This run uses the IHP SG13G2 PDK with a modified .lib file. The gates' delay, capacitance and power values were changed, so the results differ from those of the original IHP SG13G2. The other PDK files (.lef, .gds, wire RC) are unchanged.

==> config.mk <==
export PLATFORM = ihp-sg13g2
export DESIGN_NAME = eight_bit_down_counter
export DESIGN_NICKNAME = d
export VERILOG_FILES = /design/src/rtl/eight_bit_down_counter.sv
export SDC_FILE = /design/constraint.sdc
export NUM_CORES = 1
export LEC_CHECK = 0
export ABC_AREA = 1
export ABC_CLOCK_PERIOD_IN_PS = 2300
export BUFFER_PORTS_ARGS = -buffer_cell sg13g2_buf_2
export CAP_MARGIN = 15
export CORE_MARGIN = 18
export CORE_UTILIZATION = 37
export CTS_CLUSTER_DIAMETER = 40
export CTS_CLUSTER_SIZE = 7
export DETAILED_ROUTE_END_ITERATION = 10
export LIB_FILES = /design/modified/sg13g2_stdcell_typ_1p20V_25C.lib
export SLEW_MARGIN = 15
export SYNTH_ARGS = -nofsm -noshare
export SYNTH_HDL_FRONTEND = slang
export SYNTH_SLANG_ARGS = --single-unit
==> constraint.sdc <==
create_clock -name clk -period 2.3 [get_ports clk]
set_clock_uncertainty 0.05 [all_clocks]
set_input_delay 0.23 -clock clk [delete_from_list [all_inputs] [get_ports clk]]
set_output_delay 0.23 -clock clk [all_outputs]
set_load 0.01 [all_outputs]
==> src/rtl/eight_bit_down_counter.sv <==
// Loadable down counter with one-shot and auto-reload modes.
// Emits a registered terminal-count pulse and a busy flag.
module eight_bit_down_counter #(
  parameter int unsigned WIDTH = 8
) (
  input  logic             clk,
  input  logic             reset,
  input  logic             en,
  input  logic             load,
  input  logic [WIDTH-1:0] load_val,
  input  logic             mode,
  output logic [WIDTH-1:0] Q,
  output logic             tc,
  output logic             busy
);

  typedef enum logic [1:0] {
    StIdle = 2'd0,
    StRun  = 2'd1,
    StDone = 2'd2
  } state_e;

  localparam logic [WIDTH-1:0] One  = WIDTH'(1);
  localparam logic [WIDTH-1:0] Zero = '0;

  state_e           state_q;
  logic [WIDTH-1:0] count_q;
  logic [WIDTH-1:0] reload_q;
  logic             tc_q;
  logic             busy_q;

  always_ff @(posedge clk or negedge reset) begin
    if (!reset) begin
      state_q  <= StIdle;
      count_q  <= Zero;
      reload_q <= Zero;
      tc_q     <= 1'b0;
      busy_q   <= 1'b0;
    end else if (load) begin
      // Load wins over enable, terminal count and mode; a zero load parks in idle.
      count_q  <= load_val;
      reload_q <= load_val;
      tc_q     <= 1'b0;
      if (load_val != Zero) begin
        state_q <= StRun;
        busy_q  <= 1'b1;
      end else begin
        state_q <= StIdle;
        busy_q  <= 1'b0;
      end
    end else begin
      unique case (state_q)
        StRun: begin
          if (en) begin
            if (count_q > One) begin
              count_q <= count_q - One;
              tc_q    <= 1'b0;
            end else if (mode) begin
              count_q <= reload_q;
              tc_q    <= 1'b1;
            end else begin
              count_q <= Zero;
              tc_q    <= 1'b1;
              state_q <= StDone;
              busy_q  <= 1'b0;
            end
          end else begin
            tc_q <= 1'b0;
          end
        end
        StIdle, StDone: begin
          tc_q <= 1'b0;
        end
        default: begin
          state_q <= StIdle;
          tc_q    <= 1'b0;
          busy_q  <= 1'b0;
        end
      endcase
    end
  end

  assign Q    = count_q;
  assign tc   = tc_q;
  assign busy = busy_q;

endmodule
==> ihp-sg13g2_excerpts/config.mk <==
# Some lines of ihp-sg13g2/config.mk
# The design's config.mk overrides what is set with ?=.
export DONT_USE_CELLS += \
sg13g2_lgcp_1 \
sg13g2_sighold \
sg13g2_slgcp_1 \
sg13g2_dfrbp_2
export IO_PLACER_V ?= Metal2
export IO_PLACER_H ?= Metal3
export MIN_ROUTING_LAYER    ?= Metal2
export MAX_ROUTING_LAYER    ?= Metal5
==> ihp-sg13g2_excerpts/tech.lef <==
# Some lines of ihp-sg13g2/lef/sg13g2_tech.lef
LAYER Metal1
  TYPE ROUTING ;
  DIRECTION HORIZONTAL ;
  PITCH 0.42 ;
  WIDTH 0.16 ;
END Metal1
LAYER Metal2
  TYPE ROUTING ;
  DIRECTION VERTICAL ;
  PITCH 0.48 ;
  WIDTH 0.20 ;
END Metal2
LAYER Metal3
  TYPE ROUTING ;
  DIRECTION HORIZONTAL ;
  PITCH 0.42 ;
  WIDTH 0.20 ;
END Metal3
LAYER Metal4
  TYPE ROUTING ;
  DIRECTION VERTICAL ;
  PITCH 0.48 ;
  WIDTH 0.20 ;
END Metal4
LAYER Metal5
  TYPE ROUTING ;
  DIRECTION HORIZONTAL ;
  PITCH 0.42 ;
  WIDTH 0.20 ;
END Metal5
# Some lines of ihp-sg13g2/lef/sg13g2_stdcell.lef
SITE CoreSite
  CLASS CORE ;
  SIZE 0.48 BY 3.78 ;
END CoreSite
==> ihp-sg13g2_excerpts/setRC.tcl <==
# Some lines of ihp-sg13g2/setRC.tcl
# Resistance in kohm and capacitance in pF, per um of wire. Final timing uses extracted values instead.
set_layer_rc -layer Metal2 -resistance 2.53519E-03 -capacitance 1.69121E-04
set_layer_rc -layer Metal3 -resistance 1.54329E-03 -capacitance 1.82832E-04
set_layer_rc -layer Metal4 -resistance 6.31424E-04 -capacitance 1.66454E-04
set_layer_rc -layer Metal5 -resistance 6.84051E-04 -capacitance 8.57431E-05
set_wire_rc -signal -resistance 2.07259E-03 -capacitance 1.73072E-04
set_wire_rc -clock -resistance 2.48603E-03 -capacitance 1.44812E-04
==> ihp-sg13g2_excerpts/modified/cells.lib <==
/* modified .lib: these are not the original PDK's values */
/* An excerpt, not the whole library; the values are the modified ones that the flow read. Cells:
   for some kinds of gate, the type with the most total area after synthesis (run 1). It also covers
   part of the worst setup path after layout (run 1). Delay tables are given for some arcs of that
   path, cut to the rows and columns near its slews and loads. Of an arc's conditions, only those
   that set its delay on the path are kept. Further tables are examples, with their first few index
   points only. Other cells, attributes and tables are omitted. */
/* /design/modified/sg13g2_stdcell_typ_1p20V_25C.lib (modified) */
library (sg13g2_stdcell_typ_1p20V_25C) {
  delay_model : table_lookup;
  capacitive_load_unit (1,pf);
  leakage_power_unit : "1pW";
  time_unit : "1ns";
  voltage_unit : "1V";
  nom_voltage : 1.2;
  power_lut_template (POWER_7x7ds1) {
    variable_1 : input_transition_time;
    variable_2 : total_output_net_capacitance;
  }
  lu_table_template (TIMING_DELAY_7x7ds1) {
    variable_1 : input_net_transition;
    variable_2 : total_output_net_capacitance;
  }
  power_lut_template (passive_POWER_7x1ds1) {
    variable_1 : input_transition_time;
  }
  cell (sg13g2_a21oi_1) {
    area : 9.072;
    cell_leakage_power : 152.254;
    pin (Y) {
      direction : "output";
      function : "!((A1*A2)+B1)";
      timing () {
        related_pin : "B1";
        timing_sense : negative_unate;
        timing_type : combinational;
        when : "(A1 * !A2)";
        cell_rise (TIMING_DELAY_7x7ds1) {
          index_1 ("0.0186, 0.0966");
          index_2 ("0.001, 0.0234");
          values ( \
            "0.0464644, 0.186776", \
            "0.0750479, 0.223775" \
          );
        }
      }
    }
    pin (A1) {
      direction : "input";
      capacitance : 0.00250155;
      rise_capacitance : 0.00247831;
      fall_capacitance : 0.00252479;
    }
    pin (A2) {
      direction : "input";
      capacitance : 0.00253108;
      rise_capacitance : 0.00256953;
      fall_capacitance : 0.00249262;
    }
    pin (B1) {
      direction : "input";
      capacitance : 0.00238898;
      rise_capacitance : 0.0024475;
      fall_capacitance : 0.00233047;
    }
  }
  cell (sg13g2_buf_1) {
    area : 7.2576;
    pin (X) {
      direction : "output";
      function : "A";
      timing () {
        related_pin : "A";
        timing_sense : positive_unate;
        timing_type : combinational;
        cell_fall (TIMING_DELAY_7x7ds1) {
          index_1 ("0.0966, 0.174, 0.3294");
          index_2 ("0.001, 0.0234, 0.039");
          values ( \
            "0.111126, 0.184777, 0.23021", \
            "0.137047, 0.212503, 0.258079", \
            "0.172543, 0.252966, 0.298418" \
          );
        }
      }
    }
    pin (A) {
      direction : "input";
      capacitance : 0.00251236;
      rise_capacitance : 0.00254493;
      fall_capacitance : 0.0024798;
    }
  }
  cell (sg13g2_buf_8) {
    area : 23.5872;
    cell_leakage_power : 942.058;
    pin (X) {
      direction : "output";
      function : "A";
    }
    pin (A) {
      direction : "input";
      capacitance : 0.00950802;
      rise_capacitance : 0.00966682;
      fall_capacitance : 0.00934922;
    }
  }
  cell (sg13g2_dfrbpq_1) {
    area : 48.9888;
    cell_leakage_power : 643.25;
    pin (Q) {
      direction : "output";
      function : "IQ";
      timing () {
        related_pin : "CLK";
        timing_sense : non_unate;
        timing_type : rising_edge;
        cell_fall (TIMING_DELAY_7x7ds1) {
          index_1 ("0.0186, 0.0966, 0.174");
          index_2 ("0.0234, 0.039");
          values ( \
            "0.156838, 0.182798", \
            "0.18514, 0.211202", \
            "0.20408, 0.230114" \
          );
        }
      }
    }
    pin (CLK) {
      direction : "input";
      capacitance : 0.00240962;
      rise_capacitance : 0.00258333;
      fall_capacitance : 0.00220696;
      internal_power () {
        rise_power (passive_POWER_7x1ds1) {
          index_1 ("0.0186, 0.0966");
          values ( \
            "0.0086165, 0.00831519" \
          );
        }
      }
    }
    pin (D) {
      direction : "input";
      capacitance : 0.00123507;
      rise_capacitance : 0.00122629;
      fall_capacitance : 0.00124386;
    }
    pin (RESET_B) {
      direction : "input";
      capacitance : 0.00442539;
      rise_capacitance : 0.00443403;
      fall_capacitance : 0.00441819;
    }
    ff (IQ,IQN) {
      clear : "RESET_B'";
      clocked_on : "CLK";
      next_state : "D";
    }
  }
  cell (sg13g2_inv_1) {
    area : 5.4432;
    cell_leakage_power : 66.1534;
    pin (Y) {
      direction : "output";
      function : "!(A)";
    }
    pin (A) {
      direction : "input";
      capacitance : 0.00237998;
      rise_capacitance : 0.00242294;
      fall_capacitance : 0.00233704;
    }
  }
  cell (sg13g2_inv_4) {
    area : 10.8864;
    pin (Y) {
      direction : "output";
      function : "!(A)";
      timing () {
        related_pin : "A";
        timing_sense : negative_unate;
        timing_type : combinational;
        cell_fall (TIMING_DELAY_7x7ds1) {
          index_1 ("0.0186, 0.0966");
          index_2 ("0.001, 0.0936");
          values ( \
            "0.0187043, 0.0829314", \
            "0.0367773, 0.135329" \
          );
        }
      }
    }
    pin (A) {
      direction : "input";
      capacitance : 0.00931351;
      rise_capacitance : 0.00948051;
      fall_capacitance : 0.00914643;
    }
  }
  cell (sg13g2_mux2_1) {
    area : 18.144;
    cell_leakage_power : 204.461;
    pin (X) {
      direction : "output";
      function : "(!S*A0)+(S*A1)";
      timing () {
        related_pin : "A0";
        timing_sense : positive_unate;
        timing_type : combinational;
        cell_rise (TIMING_DELAY_7x7ds1) {
          index_1 ("0.0186, 0.0966, 0.174");
          index_2 ("0.001, 0.0234");
          values ( \
            "0.0692086, 0.131073", \
            "0.100319, 0.162475", \
            "0.121489, 0.184428" \
          );
        }
      }
    }
    pin (A0) {
      direction : "input";
      capacitance : 0.00247469;
      rise_capacitance : 0.00251248;
      fall_capacitance : 0.00243689;
    }
    pin (A1) {
      direction : "input";
      capacitance : 0.0025673;
      rise_capacitance : 0.00260494;
      fall_capacitance : 0.00252966;
    }
    pin (S) {
      direction : "input";
      capacitance : 0.00449478;
      rise_capacitance : 0.00453597;
      fall_capacitance : 0.00445359;
    }
  }
  cell (sg13g2_nand2_1) {
    area : 7.2576;
    cell_leakage_power : 86.1203;
    pin (Y) {
      direction : "output";
      function : "!(A*B)";
      internal_power () {
        related_pin : "B";
        rise_power (POWER_7x7ds1) {
          index_1 ("0.0186, 0.0966");
          index_2 ("0.001, 0.0234, 0.039");
          values ( \
            "0.00251278, 0.00270283, 0.00267104", \
            "0.00231626, 0.00252747, 0.00253417" \
          );
        }
      }
    }
    pin (A) {
      direction : "input";
      capacitance : 0.00230874;
      rise_capacitance : 0.00234211;
      fall_capacitance : 0.00227538;
    }
    pin (B) {
      direction : "input";
      capacitance : 0.0023825;
      rise_capacitance : 0.00247682;
      fall_capacitance : 0.00228816;
    }
  }
  cell (sg13g2_nand3_1) {
    area : 9.072;
    pin (Y) {
      direction : "output";
      function : "!(A*B*C)";
      timing () {
        related_pin : "A";
        timing_sense : negative_unate;
        timing_type : combinational;
        cell_fall (TIMING_DELAY_7x7ds1) {
          index_1 ("0.0186, 0.0966");
          index_2 ("0.001, 0.0234");
          values ( \
            "0.0452475, 0.18565", \
            "0.0715032, 0.223593" \
          );
        }
      }
    }
    pin (A) {
      direction : "input";
      capacitance : 0.00230382;
      rise_capacitance : 0.00233259;
      fall_capacitance : 0.00227504;
    }
    pin (B) {
      direction : "input";
      capacitance : 0.00240759;
      rise_capacitance : 0.00249193;
      fall_capacitance : 0.00232326;
    }
    pin (C) {
      direction : "input";
      capacitance : 0.00238334;
      rise_capacitance : 0.0024802;
      fall_capacitance : 0.00228647;
    }
  }
  cell (sg13g2_nor2_1) {
    area : 7.2576;
    cell_leakage_power : 101.167;
    pin (Y) {
      direction : "output";
      function : "!(A+B)";
    }
    pin (A) {
      direction : "input";
      capacitance : 0.00334475;
      rise_capacitance : 0.0033134;
      fall_capacitance : 0.0033761;
    }
    pin (B) {
      direction : "input";
      capacitance : 0.00321097;
      rise_capacitance : 0.00329205;
      fall_capacitance : 0.00312987;
    }
  }
  cell (sg13g2_nor3_2) {
    area : 16.3296;
    pin (Y) {
      direction : "output";
      function : "!(A+B+C)";
      timing () {
        related_pin : "A";
        timing_sense : negative_unate;
        timing_type : combinational;
        cell_rise (TIMING_DELAY_7x7ds1) {
          index_1 ("0.0186, 0.0966");
          index_2 ("0.001, 0.0468");
          values ( \
            "0.0551581, 0.216865", \
            "0.0749634, 0.238478" \
          );
        }
      }
    }
    pin (A) {
      direction : "input";
      capacitance : 0.00633566;
      rise_capacitance : 0.0062633;
      fall_capacitance : 0.00640802;
    }
    pin (B) {
      direction : "input";
      capacitance : 0.00632698;
      rise_capacitance : 0.00632517;
      fall_capacitance : 0.00632878;
    }
    pin (C) {
      direction : "input";
      capacitance : 0.00612904;
      rise_capacitance : 0.00631747;
      fall_capacitance : 0.00594059;
    }
  }
  cell (sg13g2_o21ai_1) {
    area : 9.072;
    cell_leakage_power : 160.833;
    pin (Y) {
      direction : "output";
      function : "!((A1+A2)*B1)";
      timing () {
        related_pin : "A2";
        timing_sense : negative_unate;
        timing_type : combinational;
        cell_rise (TIMING_DELAY_7x7ds1) {
          index_1 ("0.0186, 0.0966");
          index_2 ("0.001, 0.0234");
          values ( \
            "0.0502961, 0.186073", \
            "0.0755918, 0.216713" \
          );
        }
      }
      internal_power () {
        related_pin : "B1";
        rise_power (POWER_7x7ds1) {
          index_1 ("0.0186, 0.0966");
          index_2 ("0.001, 0.0234, 0.039");
          values ( \
            "0.00141543, 0.00184466, 0.00183829", \
            "0.00128725, 0.0016474, 0.00167997" \
          );
        }
      }
    }
    pin (A1) {
      direction : "input";
      capacitance : 0.00262981;
      rise_capacitance : 0.00270206;
      fall_capacitance : 0.00255756;
    }
    pin (A2) {
      direction : "input";
      capacitance : 0.00260567;
      rise_capacitance : 0.00275148;
      fall_capacitance : 0.00245985;
    }
    pin (B1) {
      direction : "input";
      capacitance : 0.00250351;
      rise_capacitance : 0.0025737;
      fall_capacitance : 0.00243332;
    }
  }
  cell (sg13g2_xnor2_1) {
    area : 14.5152;
    cell_leakage_power : 214.244;
    pin (Y) {
      direction : "output";
      function : "!(A^B)";
      timing () {
        related_pin : "A";
        timing_sense : non_unate;
        timing_type : combinational;
        cell_rise (TIMING_DELAY_7x7ds1) {
          index_1 ("0.0186, 0.0966, 0.174");
          index_2 ("0.001, 0.0234");
          values ( \
            "0.069627, 0.238611", \
            "0.10488, 0.279786", \
            "0.12678, 0.31535" \
          );
        }
      }
    }
    pin (A) {
      direction : "input";
      capacitance : 0.00562179;
      rise_capacitance : 0.00565498;
      fall_capacitance : 0.0055886;
    }
    pin (B) {
      direction : "input";
      capacitance : 0.00508831;
      rise_capacitance : 0.00510961;
      fall_capacitance : 0.00506701;
    }
  }
}
# results with the modified .lib
# The excerpt's cells in the synthesized netlist (run 1)
[synth_cell_usage]
columns = ["lib_cell", "count", "total_area_um2"]
rows = [
  ["dfrbpq_1", 19, 930.8],
  ["o21ai_1", 19, 172.4],
  ["nand2_1", 18, 130.6],
  ["nor2_1", 16, 116.1],
  ["inv_1", 18, 98.0],
  ["nand3_1", 6, 54.4],
  ["a21oi_1", 4, 36.3],
  ["nor3_2", 2, 32.7],
  ["buf_8", 1, 23.6],
  ["mux2_1", 1, 18.1],
  ["xnor2_1", 1, 14.5],
  ["inv_4", 1, 10.9],
  ["other types (10)", 24, 246.6],
  ["total", 130, 1885.0],
]

# Cell delays on the worst setup path of the routed design (run 1)
# With extracted wires. A load is pins plus wire; the timer also models wire resistance, so a delay can differ from the table's value at that load.
[layout_path_start]
path_type = "flip-flop to flip-flop"
launch_clock_arrival_ns = 0.2550
[layout_path_arcs]
columns = ["lib_cell", "pins", "edge_in_out", "wire_delay_in_ns", "input_slew_ns", "load_pF", "arc_delay_ns"]
rows = [
  ["dfrbpq_1", "CLK to Q", "rise to fall", 0.0000, 0.0490, 0.0298, 0.1782],
  ["nor3_2", "A to Y", "fall to rise", 0.0006, 0.0728, 0.0107, 0.1033],
  ["nand3_1", "A to Y", "rise to fall", 0.0001, 0.0802, 0.0203, 0.1947],
  ["buf_1", "A to X", "fall to fall", 0.0003, 0.1947, 0.0278, 0.2305],
  ["nor2_2", "B to Y", "fall to rise", 0.0003, 0.1217, 0.0192, 0.0994],
  ["inv_4", "A to Y", "rise to fall", 0.0001, 0.0861, 0.0200, 0.0536],
  ["o21ai_1", "A2 to Y", "fall to rise", 0.0002, 0.0363, 0.0092, 0.1059],
  ["nor2_1", "B to Y", "rise to fall", 0.0001, 0.1063, 0.0047, 0.0457],
  ["a21oi_1", "B1 to Y", "fall to rise", 0.0000, 0.0296, 0.0043, 0.0716],
]
[layout_path_end]
t_arrival_ns = 1.3397
required_time_ns = 2.4132
path_slack_ns = 1.0735

# results with the modified .lib
==> results by group, run 1 <==
Run status
  • Status: completed

Setup path
  • CP max stage cell: buf_1
  • Kind of critical path: reg -> reg
  • Slowest stage delay, CP: roughly 230 ps
  • CP max FO: 6
  • Reg2Reg Depth: 8
  • Worst Path Buf+Inv: 2
  • Sequence of cells on the critical path: nor3_2 -> nand3_1 -> buf_1 -> nor2_2 -> inv_4 -> o21ai_1 -> nor2_1 -> a21oi_1
  • Critical path capture point type: flop
  • Data arrival, critical path: approximately 1300 ps
  • Required time of the critical path: about 2400 ps
  • CP Launch Type: flop
  • Kind of cell adding the most delay to the critical path: simple AND/OR/NAND/NOR gates
  • Critical path depth: 8

Floorplanning
  • Tapcells: 0
  • Initial Util: 39.00%
  • Io pins: 23
  • Core area: slightly below 5000 um^2
  • Die footprint: about 12000 um^2
  • Die width: 107.4 um
  • Die height: around 110 um
  • Row count: 18

Synth
  • Syn avg cell area: approximately 15 um^2
  • Synth Instances: 130
  • Synth top area share: 49.38%
  • Net Count, Synth: approximately 140
  • Distinct cells, synth: 22
  • Post-Synthesis Cell Area: about 1900 um^2
  • Sequential area share after synthesis: 49.38%
  • Synthesized flop and latch total: 19
  • Biggest area consumer among synthesized cells: dfrbpq_1
  • Ys Warns: 1
  • Synth Flop Type: dfrbpq_1
  • Largest cells by area after synthesis: dfrbpq_1 (49%), o21ai_1 (9.1%), nand2_1 (6.9%), nor2_1 (6.2%), inv_1 (5.2%)

Pwr
  • Power consumption: 684.6 uW
  • Pwr/cell area: approximately 320 nW/um^2
  • Peak VDD IR: roughly 3000 uV
  • Leak pwr: approximately 0.18 uW

Final layout
  • Post-Layout Inst Area: 2152 um^2
  • Layout area overhead: 14.15%
  • Core Util, Final: around 45%
  • Final #Nets: 174
  • Ant diodes: 0
  • Layout cell share with drive strength beyond 1: about a fifth

Detailed routing
  • Final WL: roughly 3700 um
  • WL Metal3: around 1800 um
  • Drt initial violations: 61
  • DRT Metal2 WL: 1791 um
  • First-pass detailed-route iteration total: 4
  • WL/cell: roughly 23 um
  • Via count: 962
  • Antenna-violating nets left: 0
  • Max layer used: Metal4
  • Routed Metal4 length: roughly 90 um
  • Number of remaining DRC errors: 0
  • Drt via density: 6.013

Placement
  • GPL Wtd Cong: 0.5164
  • Final HPWL DP: slightly below 3000 um
  • Placement Cell Area: approximately 2100 um^2
  • IO buf count: 22

Global routing
  • Vias in the first global route: roughly 1000
  • Grt total ovfl: 0
  • First-pass GRT wire length: 6012 um
  • Largest net degree at the start of global routing: 9
  • Initial antenna violation count: 0
  • GRT Util Overall: 4.945%

Clock tree
  • CTS sink count: 19
  • Cts-stage hold buffer count: 0
  • CTS tree: built
  • Clock root buffer: buf_4
  • Post-CTS Setup Bufs: 0
  • CTS H-Tree Depth: 2
  • Clock Latency Late Sink: around 260 ps
  • Num CTS Buffers: 5
  • Max Root-Sink Buffers: 2
  • Clock transition at the registers of the reported paths: roughly 50 ps
  • CTS resizes: 0

STA
  • Fin Hold WS: 108.6 ps
  • RSZ-0062 raised after global routing: false
  • Max-fanout violation count: 0
  • Worst Max-Slew Pin Slew: ~280 ps
  • Fin crit period: 1227 ps
  • Setup TNS: 0 ps
  • Endpoints failing hold: 0
  • Slew headroom: about nine tenths
  • Fmax: roughly 820 MHz
  • Period utilization: around 53%
  • Slew Limit Fails: 0
  • Final setup fails: 0

Worst hold path
  • HP Class: in -> reg
  • Worst Hold Path Cells: 3

Flow run
  • Max Cap Viol: 0
[flip-flops by register name, indices dropped and copies added (netlist names)]
signal,cells
busy,1
tc,1
Q,8
reload_q,8
state_q,1
[path summary, 6_finish.rpt]
path	start	endpoint	slack, ps
worst max-delay path	Q[1]	Q[3]	1070
worst min-delay path	load_val[4]	reload_q[4]	110
worst max register to register	Q[1]	Q[3]	1070
worst min register to register	reload_q[3]	reload_q[3]	190
max in group asynchronous	reset	reload_q[5]	1730
min in group asynchronous	reset	reload_q[7]	120
[layer usage]
metal | vias to the layer above | global-route usage (%)
Metal1 | 503 | -
Metal3 | 18 | 8.371
Metal5 | - | 0
Metal2 | 441 | 11.80
Metal4 | 0 | 0
[cell usage after synthesis (2+ instances only)]
master / instances
buf_2: 2
nand3_1: 6
nor2_1: 16
nor3_1: 8
nor3_2: 2
dfrbpq_1: 19
inv_1: 18
a21oi_1: 4
nor2b_1: 3
nand2_1: 18
o21ai_1: 19
a21o_1: 2
nor4_1: 2
a22oi_1: 3
[through the flow]
| stage | instances | setup WS (ps) |
|---|---|---|
| 5_1_grt | 160 | 964.5 |
| 3_3_place_gp | 154 | 1091 |
| 6_report | 160 | 1073 |
| 3_5_place_dp | 154 | 1114 |
| 4_1_cts | 160 | 1096 |
| 2_1_floorplan | 130 | 1423 |
[cell usage in the layout (no fill, tap or decap), drive strengths merged]
cell / synthesis / final
buf: 4 / 34
dfrbpq: 19 / 19
o21ai: 19 / 19
inv: 19 / 19
nand2: 18 / 18
nor2: 17 / 17
nor3: 10 / 10
nand3: 6 / 6
a21oi: 4 / 4
nor2b: 3 / 3
a22oi: 3 / 3
a21o: 2 / 2
nor4: 2 / 2
mux2: 1 / 1
nand3b: 1 / 1
nand4: 1 / 1
xnor2: 1 / 1
[logic make-up (layout without fill, tap and decap cells)]
group	after synthesis	after routing	synth area share [%]
mux	1	1	0.9625
flops	19	19	49.38
buf+inv	23	53	8.759
compound gates	28	28	14.14
xor+xnor	1	1	0.7700
simple gates	58	58	25.99
[power breakdown]
group	switching [uW]	internal [uW]
clock	72.4	112
combinational	59.9	48.2
sequential	18.3	374
total	151	534
[worst reg2reg max path, delay by kind of cell, from the launching register on]
family	cells	stage delay, ps
AOI/OAI and AO/OA	2	180
buffers and inverters	2	280
DFF	1	180
and+or+nand+nor	4	440
[final cells by class]
class / instances / area [um^2]
fill: 307 / 2682
clock buffer: 6 / 79.83
inverter: 19 / 108.9
sequential: 19 / 930.8
multi-input combinational: 88 / 789.3
timing repair buffer: 28 / 243.1
No activity file was read; power rests on OpenSTA's default activity.
==> inputs of run 2 (changes only) <==
- ABC_CLOCK_PERIOD_IN_PS: 2300 -> 1150
- clock period: 2.3 -> 1.15 ns (I/O delays scaled with it)
# results with the modified .lib
==> run 2 against run 1 <==
  * Via count shrank 2.1%
  * Sequential cell count is the same
  * Critical path depth decreased by 1
  * Highest routed layer is now Metal5
  * Critical path type unchanged
  * Final cell count grew 3.1%
  * Sequential share of layout area fell by 1.1 points
  * Largest power group unchanged
  * First-iteration DRC count is 36% lower
  * Combinational power rose by 110%
  * Fmax rose by 18%
  * Hold slack worse by 99 ps
==> results by group, run 2 (synthesis gave the netlist of run 1 again) <==
Setup path
  • Critical path capture point type: flop (unchanged)
  • CP max FO: 6 (unchanged)
  • Required time of the critical path: 1250 ps (was 2410 ps)
  • CP max stage cell: dfrbpq_1 (was buf_1)
  • Reg2Reg Launch Point: Q[1] (unchanged)
  • Sequence of cells on the critical path: nor3_2 -> nand3_1 -> buf_1 -> nor3_1 -> nor2_1 -> nor2b_1 -> o21ai_1 (was nor3_2 -> nand3_1 -> buf_1 -> nor2_2 -> inv_4 -> o21ai_1 -> nor2_1 -> a21oi_1)
  • CP Launch Type: flop (unchanged)
  • Data arrival, critical path: 1140 ps (was 1340 ps)
  • Worst setup startpoint: Q[1] (unchanged)
  • Slowest stage delay, CP: 180 ps (was 230 ps)
  • Kind of critical path: reg -> reg (unchanged)

Placement
  • Final HPWL DP: 2917 um (was 2908 um)
  • GPL Wtd Cong: 0.5061 (was 0.5164)
  • Dpl ws: 141.3 ps (was 1114 ps)
  • IO buf count: 22 (unchanged)

Clock tree
  • Post-CTS Setup Bufs: 0 (unchanged)
  • Clock root buffer: buf_4 (unchanged)
  • Max Root-Sink Buffers: 2 (unchanged)
  • CTS tree: built (unchanged)
  • Clock transition at the registers of the reported paths: 50 ps (about the same)
  • Clock Latency Late Sink: 250 ps (was 260 ps)
  • Cts-stage hold buffer count: 1 (was 0)
  • CTS sink count: 19 (unchanged)
  • CTS resizes: 0 (unchanged)
  • CTS H-Tree Depth: 2 (unchanged)
  • Num CTS Buffers: 5 (unchanged)

Pwr
  • Pwr/cell area: 618.8 nW/um^2 (was 318.2 nW/um^2)
  • Leak pwr: 0.1771 uW (was 0.1810 uW)
  • Switch Pwr: 290.5 uW (was 150.6 uW)
  • Cell Int Power: 1075 uW (was 533.9 uW)
  • Clock power frac: 26.4% (was 27.0%)
  • Switching Share: 21.28% (was 21.99%)
  • Sequential share of power: 57.4% (was 57.2%)
  • Combinational share of power: 16.2% (was 15.8%)
  • Peak VDD IR: 4252 uV (was 3035 uV)

Detailed routing
  • Via count: 942 (was 962)
  • Drt via density: 5.709 (was 6.013)
  • First-pass detailed-route iteration total: 4 (unchanged)
  • Drt initial violations: 39 (was 61)
  • Final WL: 3576 um (was 3699 um)
  • Number of remaining DRC errors: 0 (unchanged)
  • Antenna-violating nets left: 0 (unchanged)
  • WL/cell: 21.67 um (was 23.12 um)

Floorplanning
  • Row count: 18 (unchanged)
  • Die width: 107.4 um (unchanged)
  • Io pins: 23 (unchanged)
  • Initial Util: 39.00% (unchanged)
  • Tapcells: 0 (unchanged)
  • Core area: 4834 um^2 (unchanged)
  • Die height: 107.4 um (unchanged)
  • Die footprint: 11530 um^2 (unchanged)

Run status
  • Status: completed (unchanged)

STA
  • Worst Max-Slew Pin Slew: 281.1 ps (was 277.4 ps)
  • Max-fanout violation count: 0 (unchanged)
  • Fin crit period: 1038 ps (was 1227 ps)
  • Final setup fails: 0 (unchanged)
  • Endpoints failing hold: 0 (unchanged)
  • Setup TNS: 0 ps (unchanged)
  • RSZ-0062 raised after global routing: false (unchanged)
  • Slew headroom: 88.79% (was 88.94%)
  • Setup ws final: 111.6 ps (was 1073 ps)
  • Period utilization: 90.29% (was 53.33%)
  • Slew Limit Fails: 0 (unchanged)
  • Fmax: 963.1 MHz (was 815.3 MHz)

Flow run
  • Max Cap Viol: 0 (unchanged)

Global routing
  • GRT Util Overall: 4.760% (was 4.945%)
  • First-pass GRT wire length: 5911 um (was 6012 um)
  • Initial antenna violation count: 0 (unchanged)
  • Largest net degree at the start of global routing: 9 (unchanged)
  • Vias in the first global route: 1038 (unchanged)
  • Grt total ovfl: 0 (unchanged)

Final layout
  • Layout cell share with drive strength beyond 1: 18.79% (was 19.38%)
  • Final #Nets: 179 (was 174)
  • Ant diodes: 0 (unchanged)
  • Layout area overhead: 17.04% (was 14.15%)
  • Commonest non-fill, non-tap cells in the layout: buf_2 (22), dfrbpq_1 (19), o21ai_1 (19) (unchanged)
  • Commonest non-fill, non-tap cell in the layout: buf_2 (unchanged)

Worst hold path
  • HP Class: in -> reg (unchanged)
  • Min-delay src: load_val[4] (unchanged)
-- run 2: changes by cell type in the layout (fill, tap and decap cells not counted), sizes merged --
cell	before	now
buf	34	37
dlygate4sd3	0	2
-- run 2: metal layers --
metal	vias up	track usage, %	wire, um
Metal1	511	-	-
Metal2	415	11.03	1808
Metal3	14	8.306	1723
Metal4	2	0	34
Metal5	-	0	10
-- run 2: final timing paths --
path / endpoint / slack [ps] / cells after the start
worst max-delay path: Q[6] / 110 / 7
worst min-delay path: reload_q[4] / 9 / 3
worst max register to register: Q[6] / 110 / 7
worst min register to register: reload_q[2] / 190 / 2
max in group asynchronous: reload_q[5] / 210 / 3
min in group asynchronous: reload_q[2] / 490 / 2
-- run 2: through the flow --
stage / util, % / area [um^2] / total power [uW] / hold WS [ps] / instances
floorplan: - / 1885 / 907.3 / 137.8 / 130
global placement: 43.32 / 2094 / 1005 / 177.4 / 157
CTS: 45.31 / 2190 / 1373 / 2.522 / 164
global route: 45.65 / 2206 / 1435 / 8.480 / 165
detailed placement: 43.32 / 2094 / 1007 / 178.5 / 157
finish: 45.65 / 2206 / 1365 / 9.223 / 165
-- run 2: area by class of cell --
type,count,area (um^2)
Sequential cell,19,930.8
Timing Repair Buffer,33,297.6
Clock buffer,6,79.83
Inverter,19,108.9
Multi-Input combinational cell,88,789.3
Fill cell,308,2627
-- run 2: worst max-delay path: cells and delay by family, from the launching register on --
family / cells / cell delay (ps)
compound gates: 1 / 70
flops: 1 / 180
simple gates: 5 / 460
buf+inv: 1 / 170
-- run 2: power groups by stage --
stage	clock [uW]	sequential, uW	combinational, uW
final	360	783	222
after global routing	398	789	248
after CTS	371	783	219
after detailed placement	0	792	215
after global placement	0	789	215
after floorplan	0	793	114
==> inputs of run 3 (changes only) <==
- ABC_CLOCK_PERIOD_IN_PS: 1150 -> 1100
- clock period: 1.15 -> 1.1 ns (I/O delays scaled with it)
# results with the modified .lib
==> run 3 against run 2 <==
  * Critical path depth shrank 1
  * Count of clock-buffer cells in the layout is the same
  * Non-clock buffer count grew 5
  * Final cell count grew 3.0%
  * Register-to-register slack lost 30 ps
  * Sequential share of layout area shrank 0.88 points
  * Hold slack gained 9.3 ps
  * Largest cell class unchanged
  * Sequential power grew 4.1%
  * Routed wire length grew 6.4%
  * Final area grew 2.1%
  * Global-route usage grew 0.35 points
  * Critical path type unchanged
  * Utilization grew 0.98 points
==> results by group, run 3 (synthesis gave the netlist of run 1 again) <==
Clock tree
  • CTS tree: built (unchanged)
  • CTS H-Tree Depth: 2 (unchanged)
  • Clock root buffer: buf_4 (unchanged)
  • CTS sink count: 19 (unchanged)
  • Clock transition at the registers of the reported paths: 50 ps (about the same)
  • Clock Latency Late Sink: 250 ps (about the same)
  • Max Root-Sink Buffers: 2 (unchanged)
  • Num CTS Buffers: 5 (unchanged)

Detailed routing
  • Drt initial violations: 90 (was 39)
  • Number of remaining DRC errors: 0 (unchanged)
  • WL/cell: 22.38 um (was 21.67 um)
  • First-pass detailed-route iteration total: 4 (unchanged)
  • Final WL: 3804 um (was 3576 um)
  • Antenna-violating nets left: 0 (unchanged)
  • Via count: 1020 (was 942)
  • Drt via density: 6.000 (was 5.709)

Global routing
  • First-pass GRT wire length: 6328 um (was 5911 um)
  • Initial antenna violation count: 0 (unchanged)
  • Grt total ovfl: 0 (unchanged)
  • GRT Util Overall: 5.111% (was 4.760%)
  • Vias in the first global route: 1001 (was 1038)
  • Largest net degree at the start of global routing: 9 (unchanged)

STA
  • Final setup fails: 0 (unchanged)
  • Setup ws final: 81.41 ps (was 111.6 ps)
  • Slew Limit Fails: 0 (unchanged)
  • Fmax: 981.8 MHz (was 963.1 MHz)
  • RSZ-0062 raised after global routing: true (was false)
  • Max-fanout violation count: 0 (unchanged)
  • Period utilization: 92.60% (was 90.29%)
  • Worst Max-Slew Pin Slew: 287.2 ps (was 281.1 ps)
  • Fin crit period: 1019 ps (was 1038 ps)
  • Endpoints failing hold: 0 (unchanged)
  • Fin Hold WS: 18.53 ps (was 9.223 ps)
  • Slew headroom: 88.55% (was 88.79%)

Run status
  • Status: completed (unchanged)

Setup path
  • Worst Path Buf+Inv: 2 (was 1)
  • Required time of the critical path: 1210 ps (was 1250 ps)
  • Slowest stage delay, CP: 180 ps (about the same)
  • Kind of cell adding the most delay to the critical path: simple AND/OR/NAND/NOR gates (unchanged)
  • Sequence of cells on the critical path: nor3_2 -> nand3_1 -> buf_1 -> nor3_1 -> inv_1 -> o21ai_1 (was nor3_2 -> nand3_1 -> buf_1 -> nor3_1 -> nor2_1 -> nor2b_1 -> o21ai_1)
  • CP Launch Type: flop (unchanged)
  • CP max stage cell: dfrbpq_1 (unchanged)
  • Data arrival, critical path: 1130 ps (was 1140 ps)
  • CP max FO: 6 (unchanged)
  • Critical path capture point type: flop (unchanged)
  • Kind of critical path: reg -> reg (unchanged)

Pwr
  • Pwr/cell area: 642.1 nW/um^2 (was 618.8 nW/um^2)
  • Peak VDD IR: 4828 uV (was 4252 uV)
  • Leak pwr: 0.1755 uW (was 0.1771 uW)

Floorplanning
  • Die height: 107.4 um (unchanged)
  • Die width: 107.4 um (unchanged)
  • Io pins: 23 (unchanged)
  • Row count: 18 (unchanged)
  • Tapcells: 0 (unchanged)
  • Initial Util: 39.00% (unchanged)
  • Core area: 4834 um^2 (unchanged)
  • Die footprint: 11530 um^2 (unchanged)

Final layout
  • Ant diodes: 0 (unchanged)
  • Commonest non-fill, non-tap cells in the layout: buf_2 (23), dfrbpq_1 (19), o21ai_1 (19) (was buf_2 (22), dfrbpq_1 (19), o21ai_1 (19))
  • Layout area overhead: 19.54% (was 17.04%)
  • Multi-input gate area: 789.3 um^2 (unchanged)
  • Layout cell share with drive strength beyond 1: 18.82% (was 18.79%)
  • Fin cells: 170 (was 165)
  • Filler Cell Count: 310 (was 308)
  • Final #Nets: 184 (was 179)
  • Register Area: 930.8 um^2 (unchanged)
  • Commonest non-fill, non-tap cell in the layout: buf_2 (unchanged)

Placement
  • GPL Wtd Cong: 0.4710 (was 0.5061)
  • Dpl cells: 159 (was 157)
  • IO buf count: 22 (unchanged)
  • Dpl ws: 90.10 ps (was 141.3 ps)
  • Final HPWL DP: 2964 um (was 2917 um)

Flow run
  • Max Cap Viol: 0 (unchanged)

Worst hold path
  • HP Class: in -> reg (unchanged)
[run 3: cell types whose count changed in the layout (fill, tap and decap cells not counted), sizes merged]
cell | previous run | this run
buf | 37 | 41
dlygate4sd3 | 2 | 3
[run 3: path summary, 6_finish.rpt]
check | start | end | slack, ps | depth (start not counted)
worst max-delay path | Q[1] | state_q[1] | 80 | 6
worst min-delay path | load_val[3] | reload_q[3] | 20 | 3
worst max register to register | Q[1] | state_q[1] | 80 | 6
worst min register to register | reload_q[3] | reload_q[3] | 190 | 2
max in group asynchronous | reset | reload_q[5] | 160 | 3
min in group asynchronous | reset | reload_q[0] | 480 | 2
[run 3: metal layers]
metal / wire [um] / up-vias / GRT usage (%)
Metal5: 7 / - / 0
Metal4: 84 / 3 / 0
Metal3: 1826 / 19 / 8.696
Metal2: 1886 / 475 / 12.14
Metal1: - / 523 / -
[run 3: worst register-to-register path: cells and delay by family, from the launching register on]
family | cells | stage delay [ps]
AND/OR/NAND/NOR | 3 | 400
buffers and inverters | 2 | 240
flip-flops | 1 | 180
AO/OA/AOI/OAI | 1 | 60
[run 3: where the power goes]
group          switching, uW  total [uW]  internal, uW
logic                    132         246           115
registers               34.6         815           781
clock network            150         385           235
[run 3: metrics by stage]
stage	cell area (um^2)	util, %	power [uW]	TNS, ps
2_1_floorplan	1885	-	948.5	0
3_3_place_gp	2108	43.62	1055	0
3_5_place_dp	2108	43.62	1057	0
4_1_cts	2221	45.95	1449	0
5_1_grt	2253	46.62	1531	-12.31
6_report	2253	46.62	1447	0
[run 3: timing repair]
item                                   in CTS  in global routing
setup endpoints to repair                   0                  5
endpoints found under the hold margin       2                  3
hold buffers                                2                  1
setup buffers                               0                  2
gates resized for setup                     0                  1
[run 3: area by class of cell]
class | count | area share (%)
clock buffers | 6 | 3.543
inverters | 19 | 4.831
multi-input cells | 88 | 35.02
flip-flops and latches | 19 | 41.30
repair buffers | 38 | 15.30
